<file path="src/rtl/ecc_kscan_pkg.sv">
// Shared encodings for the ECC scalar-digit scanner.
// One-hot state, digit-select codes and load-mode constants.
package ecc_kscan_pkg;

  typedef enum logic [2:0] {
    ST_IDLE = 3'b001,
    ST_SKIP = 3'b010,
    ST_SCAN = 3'b100
  } state_t;

  localparam logic [1:0] SEL_NONE = 2'b00;
  localparam logic [1:0] SEL_P    = 2'b01;
  localparam logic [1:0] SEL_Q    = 2'b10;
  localparam logic [1:0] SEL_PQ   = 2'b11;

  localparam logic MODE_SINGLE = 1'b0;
  localparam logic MODE_JOINT  = 1'b1;

endpackage

</file>
<file path="src/rtl/ecc_kscan.sv">
// Scalar-digit scanner: loads k (or u1/u2), skips leading zeros, then streams
// one MSB-first {k1,k0} digit per bit to the point add/double sequencer.
module ecc_kscan
  import ecc_kscan_pkg::*;
#(
  parameter int KW = 256,
  parameter int CW = $clog2(KW + 1)
) (
  input  logic          clk,
  input  logic          rst_n,
  input  logic          i_k_clr,
  input  logic          i_ld_valid,
  output logic          o_ld_ready,
  input  logic          i_ld_mode,
  input  logic [KW-1:0] i_ld_k0,
  input  logic [KW-1:0] i_ld_k1,
  output logic          o_dig_valid,
  input  logic          i_dig_ready,
  output logic          o_dig_dbl,
  output logic [1:0]    o_dig_sel,
  output logic          o_dig_last,
  output logic          o_k_zero,
  output logic          o_busy,
  output logic [CW-1:0] o_pos
);

  localparam logic [CW-1:0] POS_LAST = CW'(KW - 1);

  state_t        r_state;
  logic [KW-1:0] r_k0;
  logic [KW-1:0] r_k1;
  logic [CW-1:0] r_pos;
  logic          r_first;
  logic          r_k_zero;

  state_t        w_state_nxt;
  logic [KW-1:0] w_k0_nxt;
  logic [KW-1:0] w_k1_nxt;
  logic [CW-1:0] w_pos_nxt;
  logic          w_first_nxt;
  logic          w_k_zero_nxt;

  logic [KW-1:0] w_eff_k1;
  logic          w_eff_zero;
  logic          w_msb;
  logic          w_last;

  // Single mode forces the Q scalar to zero so it never selects Q.
  assign w_eff_k1   = (i_ld_mode == MODE_JOINT) ? i_ld_k1 : '0;
  assign w_eff_zero = (i_ld_k0 == '0) && (w_eff_k1 == '0);
  assign w_msb      = r_k0[KW-1] | r_k1[KW-1];
  assign w_last     = (r_pos == POS_LAST);

  always_ff @(posedge clk or negedge rst_n) begin
    if (!rst_n) begin
      r_state  <= ST_IDLE;
      r_k0     <= '0;
      r_k1     <= '0;
      r_pos    <= '0;
      r_first  <= 1'b0;
      r_k_zero <= 1'b0;
    end else begin
      r_state  <= w_state_nxt;
      r_k0     <= w_k0_nxt;
      r_k1     <= w_k1_nxt;
      r_pos    <= w_pos_nxt;
      r_first  <= w_first_nxt;
      r_k_zero <= w_k_zero_nxt;
    end
  end

  always_comb begin
    w_state_nxt  = r_state;
    w_k0_nxt     = r_k0;
    w_k1_nxt     = r_k1;
    w_pos_nxt    = r_pos;
    w_first_nxt  = r_first;
    w_k_zero_nxt = r_k_zero;
    if (i_k_clr) begin
      w_state_nxt  = ST_IDLE;
      w_k0_nxt     = '0;
      w_k1_nxt     = '0;
      w_pos_nxt    = '0;
      w_first_nxt  = 1'b0;
      w_k_zero_nxt = 1'b0;
    end else begin
      case (r_state)
        ST_IDLE: begin
          if (i_ld_valid) begin
            w_k0_nxt     = i_ld_k0;
            w_k1_nxt     = w_eff_k1;
            w_pos_nxt    = '0;
            w_first_nxt  = 1'b1;
            w_k_zero_nxt = w_eff_zero;
            w_state_nxt  = w_eff_zero ? ST_IDLE : ST_SKIP;
          end
        end
        ST_SKIP: begin
          if (w_msb) begin
            w_state_nxt = ST_SCAN;
          end else begin
            w_k0_nxt  = {r_k0[KW-2:0], 1'b0};
            w_k1_nxt  = {r_k1[KW-2:0], 1'b0};
            w_pos_nxt = r_pos + 1'b1;
          end
        end
        ST_SCAN: begin
          if (i_dig_ready) begin
            w_k0_nxt    = {r_k0[KW-2:0], 1'b0};
            w_k1_nxt    = {r_k1[KW-2:0], 1'b0};
            w_pos_nxt   = r_pos + 1'b1;
            w_first_nxt = 1'b0;
            if (w_last) w_state_nxt = ST_IDLE;
          end
        end
        default: begin
          w_state_nxt = ST_IDLE;
        end
      endcase
    end
  end

  // Digit outputs come straight from registers so they hold under backpressure.
  assign o_ld_ready  = (r_state == ST_IDLE);
  assign o_dig_valid = (r_state == ST_SCAN);
  assign o_dig_sel   = o_dig_valid ? {r_k1[KW-1], r_k0[KW-1]} : SEL_NONE;
  assign o_dig_dbl   = o_dig_valid & ~r_first;
  assign o_dig_last  = o_dig_valid & w_last;
  assign o_k_zero    = r_k_zero;
  assign o_busy      = (r_state != ST_IDLE);
  assign o_pos       = r_pos;

endmodule

</file>
<file path="config.mk">
export PLATFORM = ihp-sg13g2
export DESIGN_NAME = ecc_kscan
export DESIGN_NICKNAME = d
export VERILOG_FILES = /design/src/rtl/ecc_kscan_pkg.sv /design/src/rtl/ecc_kscan.sv
export SDC_FILE = /design/constraint.sdc
export NUM_CORES = 1
export LEC_CHECK = 0
export ABC_CLOCK_PERIOD_IN_PS = 3300
export BUFFER_PORTS_ARGS = -buffer_cell sg13g2_buf_4
export CAP_MARGIN = 15
export CORE_MARGIN = 20
export CORE_UTILIZATION = 62
export CTS_BUF_LIST = sg13g2_buf_8
export CTS_CLUSTER_DIAMETER = 40
export DETAILED_ROUTE_END_ITERATION = 12
export MAX_ROUTING_LAYER = Metal4
export PLACE_DENSITY = 0.9
export SYNTH_ARGS = -nofsm -noshare
export SYNTH_HDL_FRONTEND = slang
export SYNTH_SLANG_ARGS = --single-unit
</file>
<file path="constraint.sdc">
create_clock -name clk -period 3.3 [get_ports clk]
set_input_delay 0.33 -clock clk [delete_from_list [all_inputs] [get_ports clk]]
set_output_delay 0.33 -clock clk [all_outputs]
set_load 0.02 [all_outputs]
</file>
Word level (Yosys, flattened, before mapping). Index checks and enable logic that the tools add are counted.

Input bits: 518. Register bits after elaboration: 526.

Reductions and logical operators: 11. Muxes and demuxes: 31. $add $sub $neg: 1. Equal/unequal tests: 10. Bitwise logic cells: 4.

Operator list (number): $mux W256 (9); $pmux W256 S3 (2); $logic_not A256 Y1 (2); $mux W9 (4); $pmux W9 S3 (1); $mux W3 (5); $add A9 B1 Y9 const B (1); $eq A9 B8 Y1 const B (1); $ne A3 B3 Y1 const B (3); $pmux W3 S3 (1); $reduce_and A4 Y1 (2); $mux W1 (6); $ne A3 B2 Y1 const B (2); $mux W2 (2); $reduce_bool A2 Y1 (2); $reduce_bool A4 Y1 (1); $eq A3 B1 Y1 const B (1); $eq A3 B2 Y1 const B (1); $eq A3 B3 Y1 const B (1); $ne A3 B1 Y1 const B (1); $reduce_and A3 Y1 (1); $reduce_bool A3 Y1 (1); $and A1 B1 Y1 (2); $pmux W1 S2 (1); other kinds (4) (4).

Depth between registers and ports, before layout. Gate-level depths: netlist of the first run.

Word-level depth: 7. Depth in mapped cells: 11. Gate-level depth less buffers: 6.

Worst setup path after synthesis of the first run. Ideal clock, no wire load.

Path type: register -> register. Start: register o_pos[2] (netlist name). End: register r_k_zero, in the netlist o_k_zero. Setup time: 127 ps. Slack: 1843 ps. Stages on the path, launching flop included: 11. Arrival time: 1330 ps. Required time: 3173 ps. Path buffers: 4. Cell sequence: dfrbpq_1 -> buf_8 -> and4_1 -> buf_8 -> nand4_1 -> or3_1 -> buf_4 -> a221oi_1 -> buf_2 -> nand2_2 -> o21ai_1.

RTL lines: to (signal assigned) (RTL line ecc_kscan.sv:68) `r_k_zero <= w_k_zero_nxt;`; to (decl) (RTL line ecc_kscan.sv:34) `logic r_k_zero;`.

Final worst setup path of the first run.
Start: input port i_ld_k0[62]. End: register r_state[0].

Cells in the longest elaborated chain, start to end: 6.

RTL lines: from (decl) (RTL line ecc_kscan.sv:15) `input logic [KW-1:0] i_ld_k0,`; $logic_not A256 Y1 (RTL line ecc_kscan.sv:50) `assign w_eff_zero = (i_ld_k0 == '0) && (w_eff_k1 == '0);`; $logic_and A1 B1 Y1 (RTL line ecc_kscan.sv:50); $mux W2 (RTL line ecc_kscan.sv:95) `w_state_nxt = w_eff_zero ? ST_IDLE : ST_SKIP;`; $mux W3 (RTL line ecc_kscan.sv:89) `if (i_ld_valid) begin`; $pmux W3 S3 (RTL line ecc_kscan.sv:87) `case (r_state)`; $mux W3 (RTL line ecc_kscan.sv:79) `if (i_k_clr) begin`; to (signal assigned) (RTL line ecc_kscan.sv:63) `r_state <= w_state_nxt;`; to (decl) (RTL line ecc_kscan.sv:29) `state_t r_state;`.

Every way passes these cells. The select of a mux whose other input is x is not followed. A chain may end at the register's enable or synchronous reset.

==> results.cfg, run 1 <==
[drt]
drtIter0Drc = 2321
wl_per_cell_um = 35.0
via_count = 26900
ant_nets = 0
routed_wl_um = 130000
post-route-drc-count = 0
firstDrtPassIters = 5
viasPerCell = 7.23

[sta]
setup_viol = 0
hold_violations = 0
fmax_ghz = 0.437
fin_crit_ps = 2290
drv_fanout = 1
tightest_slew_ps = 699
fin_setup_tns_ps = 0
min_period_over_period_pct = 69.4
rsz0062_at_grt = false
drv_slew = 0
relSlewSlack_pct = 72.1
skew_ps = 18.3

[global_route]
grt.total_usage_pct = 22.1
grt_max_degree = 17
antenna_found_initial = 0
overflow = 0
first_global_vias = 26200
grt_pass1_wl_um = 194000

[placement]
dp_hpwl_um = 104000
place.gp.congestion = 0.790
port-buffer-count = 534

[finish]
diodes = 0
syn_to_final_growth_pct = 23.0
multi_input_area_mm2 = 0.0193
fillCellCount = 2826
final_nets = 4152
register_area_mm2 = 0.0258
drive_above_1_share_pct = 21.2
mostFrequentLayoutCell = buf_4
final_cell_mix = buf_4 (536), dfrbpq_1 (526), a21oi_1 (467), buf_1 (463), nor2_1 (328)

[worst_setup_path]
arrival_ps = 2500
cp-start-kind = input port
crit_path_end_kind = register
cp.required_ps = 3510
critPathKind = in2reg
cp_max_fo = 3

[synth]
ys_warn_count = 1
synthFlopType = dfrbpq_1
avgSynthCellArea_um2 = 17.6
synth_cell_type_count = 30
synth_nets = 3296
synth_area_mm2 = 0.0490
yosysSeqAreaShare_pct = 52.6
synth_cells = 2778
ys_ff_latch = 526

[clock_network]
holdBufCountCts = 0
clkSlewWorstSetupHoldPaths_ps = 30
clk-insertion-delay-late_ps = 370
cts_root_buf = buf_8
clock_sinks = 526
cts_resized = 0
cts_tree = built
h-tree-depth = 4
numCtsBuffers = 114
clock_path_buffers = 3
postCtsSetupBuffers = 0

[pwr]
leakage_nw = 1610
vdd_drop_max_mv = 6.04
intPower_mw = 18.4
power_density_mw_per_mm2 = 420
power.switching_mw = 6.83
p_total_mw = 25.3
p_seq_share_pct = 55.0
comb_power_share_pct = 23.9
pwr-share-clk_pct = 21.1
power.share.switching_pct = 27.0

[run_status]
status = finished, violations left
violations = max-fanout violations

[floorplanning]
dieWidth_um = 321
dieHeight_um = 321
nWellTaps = 0
ios = 535
rows = 73
core-area_mm2 = 0.0775
die_area_mm2 = 0.103
initial_core_util_pct = 63.2

[job]
cap_violations = 0

[hold_path]
min_path_type = in2reg
metrics by stage:
stage | utilization, % | hold WS, ps | area (µm²) | cells | worst slack [ps]
2_1_floorplan | - | 277 | 49000 | 2778 | 1840
3_3_place_gp | 72.7 | 291 | 56400 | 3518 | 665
3_5_place_dp | 72.7 | 296 | 56400 | 3518 | 661
4_1_cts | 77.7 | 125 | 60200 | 3722 | 1060
5_1_grt | 77.7 | 120 | 60200 | 3722 | 960
6_report | 77.7 | 167 | 60200 | 3722 | 1010
registers in the layout, summed over array words and instances (netlist names):
| register | count |
|---|---|
| r_k0 | 256 |
| r_k1 | 256 |
| o_pos | 9 |
| r_state | 3 |
| o_k_zero | 1 |
| r_first | 1 |
per-layer routing:
metal   GRT usage, %  vias up  wire length, µm
Metal5             -        -                0
Metal2          39.2    12700            61200
Metal3          24.4     1725            57000
Metal1             -    12500                -
Metal4          1.96        0            12100
worst max-delay path, cell delays in order:
cell and delay (ps):
buf_4 60, nor4_1 550, nand4_1 440, nor4_1 530
nand4_1 280, a221oi_1 210, a21oi_1 100
power groups by stage:
stage                     logic [mW]  registers [mW]  clock network (mW)
final                           6.05            13.9                5.32
after global routing            6.61            14.1                5.54
after CTS                       5.91            13.9                5.28
after detailed placement        5.78            13.9                   0
after global placement          5.40            13.8                   0
after floorplan                 5.18            13.5                   0
final timing paths:
| kind | startpoint | endpoint | slack [ps] | cells after the start |
|---|---|---|---|---|
| setup / recovery | i_ld_k0[62] | r_state[0] | 1010 | 7 |
| setup reg to reg | r_state[2] | r_k1[84] | 1130 | 8 |
| min in group asynchronous | rst_n | r_k1[80] | 210 | 1 |
| hold reg to reg | r_k1[107] | r_k1[107] | 300 | 2 |
| max in group asynchronous | rst_n | r_k1[172] | 1990 | 6 |
| hold / removal | i_dig_ready | r_first | 170 | 2 |
cells in the mapped netlist, types with 7 or more instances:
master      n  area [µm²]
a21oi_2    50         726
dfrbpq_1  526       25800
buf_8      92        2170
a21oi_1   467        4240
nor4_1    136        1480
buf_4      14         203
o21ai_1    16         145
nand4_1    36         392
and2_1    198        1800
buf_1      88         639
inv_1       8        43.5
nand3_1     7        63.5
nand2_1    10        72.6
buf_2      69         626
a21o_1    196        2490
nor3_2      7         114
nor2_1    328        2380
a22oi_1   319        3460
nor3_1    187        1700
kinds of logic after synthesis:
logic type / share of synthesized area, %
AO/OA/AOI/OAI: 22.7
XOR/XNOR: 0.0296
buffers and inverters: 7.98
flip-flops: 52.6
AND/OR/NAND/NOR: 16.7
final cells by class:
cell class	count	area share, %
clock inverters	62	0.841
inverters	8	0.0723
multi-input cells	1976	32.0
flip-flops and latches	526	42.8
clock buffers	142	5.56
repair buffers	1008	18.7
Note: power is estimated with default switching activity, not from simulation.
==> inputs of run 2 (changes only) <==
--- a/config.mk
+++ b/config.mk
@@ -5,16 +5,16 @@
 export SDC_FILE = /design/constraint.sdc
 export NUM_CORES = 1
 export LEC_CHECK = 0
-export ABC_CLOCK_PERIOD_IN_PS = 3300
+export ABC_CLOCK_PERIOD_IN_PS = 2200
 export BUFFER_PORTS_ARGS = -buffer_cell sg13g2_buf_4
 export CAP_MARGIN = 15
 export CORE_MARGIN = 20
-export CORE_UTILIZATION = 62
+export CORE_UTILIZATION = 57
 export CTS_BUF_LIST = sg13g2_buf_8
 export CTS_CLUSTER_DIAMETER = 40
 export DETAILED_ROUTE_END_ITERATION = 12
 export MAX_ROUTING_LAYER = Metal4
-export PLACE_DENSITY = 0.9
+export PLACE_DENSITY = 0.83
 export SYNTH_ARGS = -nofsm -noshare
 export SYNTH_HDL_FRONTEND = slang
 export SYNTH_SLANG_ARGS = --single-unit
==> constraint.sdc (replaced) <==
create_clock -name clk -period 2.2 [get_ports clk]
set_input_delay 0.22 -clock clk [delete_from_list [all_inputs] [get_ports clk]]
set_output_delay 0.22 -clock clk [all_outputs]
set_load 0.02 [all_outputs]
==> run 2 against run 1 <==
Effect of this change: the run still ends with max-fanout violations unresolved; clock power is 47% higher; utilization is 4.4 points lower; combinational power is 56% higher; wire length is 1.2% higher; sequential share of layout area is 1.0 points lower; clock-buffer cell count is 3 lower; critical path type unchanged; critical endpoint unchanged; largest cell class unchanged; highest routed layer unchanged.
==> results.cfg, run 2 (synthesis results as in run 1) <==
[drt]
viasPerCell = 7.01
dr_wl_metal4_um = 10600
via_count = 27000
wl_metal3_um = 57800
wl_per_cell_um = 34.3
wl_metal2_um = 63400
ant_nets = 0
post-route-drc-count = 0
routed_wl_um = 132000
firstDrtPassIters = 5
drtIter0Drc = 2149

[placement]
port-buffer-count = 534
post_dp_cell_area_mm2 = 0.0571
dp_hpwl_um = 105000
place.gp.congestion = 0.788

[clock_network]
cts_tree = built
clk-insertion-delay-late_ps = 390
clock_path_buffers = 3
h-tree-depth = 4
clock_sinks = 526
postCtsSetupBuffers = 0
cts_root_buf = buf_8
clkSlewWorstSetupHoldPaths_ps = 30
numCtsBuffers = 116

[pwr]
p_total_mw = 38.1
leakage_nw = 1930
vdd_drop_max_mv = 12.3
power_density_mw_per_mm2 = 617

[finish]
design_area_mm2 = 0.0617
syn_to_final_growth_pct = 25.9
drive_above_1_share_pct = 20.9
diodes = 0
mostFrequentLayoutCell = buf_4
final_nets = 4280
final_cell_mix = buf_4 (541), dfrbpq_1 (526), buf_1 (514), a21oi_1 (467), nor2_1 (328)
utilization_pct = 73.3

[floorplanning]
core-area_mm2 = 0.0841
dieHeight_um = 333
nWellTaps = 0
ios = 535
rows = 76
die_area_mm2 = 0.111
dieWidth_um = 333
initial_core_util_pct = 58.2

[worst_setup_path]
cp_top_family = simple AND/OR/NAND/NOR gates
crit_path_end_kind = register
critPathKind = in2reg
cp_num_buf_inv = 3
path_cells = dlygate4sd3_1 > buf_4 > nor4_1 > nand4_1 > nor4_1 > nand4_1 > buf_1 > a221oi_1 > a21oi_1
cpMaxStageDelayCell = nor4_1
arrival_ps = 2300
cp-start-kind = input port
cp_max_fo = 3
cp.required_ps = 2450
critPathMaxStageDelay_ps = 410

[sta]
fin_crit_ps = 2060
relSlewSlack_pct = 79.0
fmax_ghz = 0.486
hold_violations = 0
setup_viol = 0
skew_ps = 11.2
min_period_over_period_pct = 93.6
tightest_slew_ps = 526
drv_slew = 0
drv_fanout = 1

[global_route]
overflow = 0
antenna_found_initial = 0
grt_max_degree = 17
first_global_vias = 26400
grt_pass1_wl_um = 195000
grt.total_usage_pct = 20.5

[hold_path]
min_path_type = in2reg

[run_status]
violations = max-fanout violations
status = finished, violations left

[job]
cap_violations = 0
[run 2: final timing paths]
| kind | depth (start not counted) | start | to | slack (ps) |
|---|---|---|---|---|
| max | 9 | i_ld_k1[110] | r_state[0] | 140 |
| min | 3 | i_ld_k1[254] | r_k1[254] | 50 |
| max reg2reg | 9 | r_state[2] | r_k1[82] | 210 |
| min reg2reg | 2 | r_k0[219] | r_k0[219] | 300 |
| max in group asynchronous | 5 | rst_n | r_k0[173] | 1290 |
| min in group asynchronous | 2 | rst_n | r_k1[101] | 250 |
[run 2: worst reg2reg max path, delay by kind of cell, from the launching register on]
| kind | cells | stage delay, ps |
|---|---|---|
| simple gates | 1 | 100 |
| xor+xnor | 1 | 220 |
| flops | 1 | 230 |
| buf+inv | 4 | 680 |
| compound gates | 3 | 610 |
[run 2: stage by stage]
stage	setup TNS, ps	hold slack (ps)	cells	worst slack (ps)
2_1_floorplan	0	277	2778	743
3_3_place_gp	-298	290	3590	-155
3_5_place_dp	-381	294	3594	-209
4_1_cts	0	0.246	3815	22.4
5_1_grt	-21.6	-5.46	3844	-21.6
6_report	0	51.0	3844	142
[run 2: layer usage]
layer,vias to the layer above,share of wire [%],GRT usage (%)
Metal1,12700,-,-
Metal2,12700,48,36.2
Metal3,1493,44,23.4
Metal4,0,8.0,1.13
Metal5,-,0,-
[run 2: what timing repair did]
item | CTS | global route
hold buffers | 21 | 29
resized for setup | 0 | 1
hold endpoints to repair | 21 | 29
setup endpoints to repair | 0 | 2
[run 2: final cells by class]
type | instances | area (µm²)
Clock inverter | 61 | 475
Timing Repair Buffer | 1134 | 12800
Clock buffer | 139 | 3280
Fill cell | 3467 | 22400
Inverter | 8 | 43.5
Multi-Input combinational cell | 1976 | 19300
Sequential cell | 526 | 25800
[run 2: report_power, final]
group | internal [mW] | switching (mW)
registers | 19.2 | 1.59
logic | 3.87 | 5.55
clock network | 4.78 | 3.06
total | 27.9 | 10.2
==> inputs of run 3 (changes only) <==
--- a/config.mk
+++ b/config.mk
@@ -13,6 +13,7 @@
 export CTS_BUF_LIST = sg13g2_buf_8
 export CTS_CLUSTER_DIAMETER = 40
 export DETAILED_ROUTE_END_ITERATION = 12
+export HOLD_SLACK_MARGIN = 0.1
 export MAX_ROUTING_LAYER = Metal4
 export PLACE_DENSITY = 0.83
 export SYNTH_ARGS = -nofsm -noshare
==> run 3 against run 2 <==
Effect of this change: sequential share of layout area shrank 4.4 points; global-route usage grew 6.8 points; clock skew grew 11 ps; total power grew 5.2%; worst setup slack lost 15 ps; flip-flop and latch count is the same; the run still ends with max-fanout violations unresolved; non-clock buffer count grew 448.
==> results.cfg, run 3 (synthesis results as in run 1) <==
[placement]
place.gp.congestion = 0.788
port-buffer-count = 534
post_dp_cell_area_mm2 = 0.0571
dp_hpwl_um = 105000

[worst_setup_path]
path_cells = dlygate4sd3_1 > buf_4 > nor4_1 > nand4_1 > nor4_1 > nand4_1 > buf_1 > a221oi_1 > a21oi_1
critPathKind = in2reg
cp_max_fo = 3
cp-start-kind = input port
cp_top_family = simple AND/OR/NAND/NOR gates
arrival_ps = 2320
r2r_cells = 9
r2r-end = r_k0[250]
cp_num_buf_inv = 3
endpoint = r_state[0]
path_depth = 9
crit_path_end_kind = register
critPathLaunch = i_ld_k1[109]
cpMaxStageDelayCell = dlygate4sd3_1
critPathMaxStageDelay_ps = 400
r2r_start = r_state[2]
cp.required_ps = 2450
r2r_slack_ps = 160

[drt]
viasPerCell = 7.49
firstDrtPassIters = 5
routed_wl_um = 174000
via_count = 32200
wl_per_cell_um = 40.4
post-route-drc-count = 0
drtIter0Drc = 3977
ant_nets = 0

[finish]
fillCellCount = 2632
design_area_mm2 = 0.0690
syn_to_final_growth_pct = 40.9
multi_input_area_mm2 = 0.0193
final_nets = 4728
register_area_mm2 = 0.0258
utilization_pct = 82.0
drive_above_1_share_pct = 18.8
diodes = 0
final_cell_mix = buf_4 (541), dfrbpq_1 (526), buf_1 (514), dlygate4sd3_1 (497), a21oi_1 (467)
mostFrequentLayoutCell = buf_4

[sta]
relSlewSlack_pct = 76.1
hold_violations = 0
drv_slew = 0
tightest_slew_ps = 599
min_period_over_period_pct = 94.2
fin_hold_ws_ps = 129
rsz0062_at_grt = false
skew_ps = 22.0
setup_viol = 0
fin_crit_ps = 2070
fmax_ghz = 0.482
drv_fanout = 1

[global_route]
grt_max_degree = 17
grt_pass1_wl_um = 251000
first_global_vias = 30600
antenna_found_initial = 0
overflow = 0
grt.total_usage_pct = 27.3

[floorplanning]
dieHeight_um = 333
dieWidth_um = 333
ios = 535
die_area_mm2 = 0.111
initial_core_util_pct = 58.2
rows = 76
core-area_mm2 = 0.0841
nWellTaps = 0

[run_status]
status = finished, violations left
violations = max-fanout violations

[clock_network]
clock_sinks = 526
h-tree-depth = 4
cts_root_buf = buf_8
clk-insertion-delay-late_ps = 400
cts_tree = built
numCtsBuffers = 116
clkSlewWorstSetupHoldPaths_ps = 30
clock_path_buffers = 3

[pwr]
power.share.switching_pct = 29.3
leakage_nw = 1700
power.switching_mw = 11.7
comb_power_share_pct = 27.0
pwr-share-clk_pct = 20.3
p_seq_share_pct = 52.7
power_density_mw_per_mm2 = 580
vdd_drop_max_mv = 9.20
intPower_mw = 28.3

[job]
cap_violations = 0

[hold_path]
min_path_type = in2reg
hold_start = i_ld_k1[241]
[run 3: changes by cell type in the layout (fill, tap and decap cells not counted), sizes merged]
cell,before,now
dlygate4sd3,50,497
buf,1223,1224
[run 3: what timing repair did]
action | CTS | global route
setup endpoints to repair | 0 | 17
endpoints found under the hold margin | 495 | 1
setup buffers | 0 | 1
resized for setup | 0 | 3
hold buffers | 496 | 1
[run 3: per-stage QoR]
step                TNS (ps)  instances  power (mW)  setup WS (ps)
global route               0       4292        41.3           20.5
CTS                        0       4290        38.2           11.7
floorplan                  0       2778        28.0            743
finish                     0       4292        40.0            127
global placement        -298       3590        29.1           -155
detailed placement      -381       3594        29.8           -209
[run 3: layout make-up]
type,instances,share of cell area (%)
repair buffers,1582,29.1
clock inverters,61,0.689
flip-flops and latches,526,37.3
inverters,8,0.0631
clock buffers,139,4.75
multi-input cells,1976,28.0
[run 3: metal layers]
layer   wire length (µm)  track usage [%]
Metal2             78200             49.5
Metal3             65200             25.9
Metal4             30100             6.93
Metal5                 0                -
[run 3: how the worst min path moves through the flow]
stage                     end  cells after the start
floorplan             r_k1[0]                      2
detailed placement  r_k1[173]                      2
global placement      r_k1[0]                      2
global route          r_k0[8]                      4
finish              r_k1[241]                      3
CTS                 r_k0[124]                      4
[run 3: worst reg2reg max path, stage by stage (launching register included)]
cell	delay (ps)
dfrbpq_1	230
xor2_1	160
a21oi_1	200
buf_1	210
buf_1	200
buf_1	230
buf_1	170
buf_1	210
a22oi_1	160
a21oi_1	140
[run 3: power by group through the flow]
| stage | clock network, mW | registers, mW | logic, mW |
|---|---|---|---|
| 2_1_floorplan | 0 | 20.3 | 7.77 |
| 3_3_place_gp | 0 | 20.7 | 8.45 |
| 6_report | 8.14 | 21.1 | 10.8 |
| 3_5_place_dp | 0 | 20.8 | 9.02 |
| 5_1_grt | 8.42 | 21.3 | 11.6 |
| 4_1_cts | 7.79 | 20.7 | 9.70 |
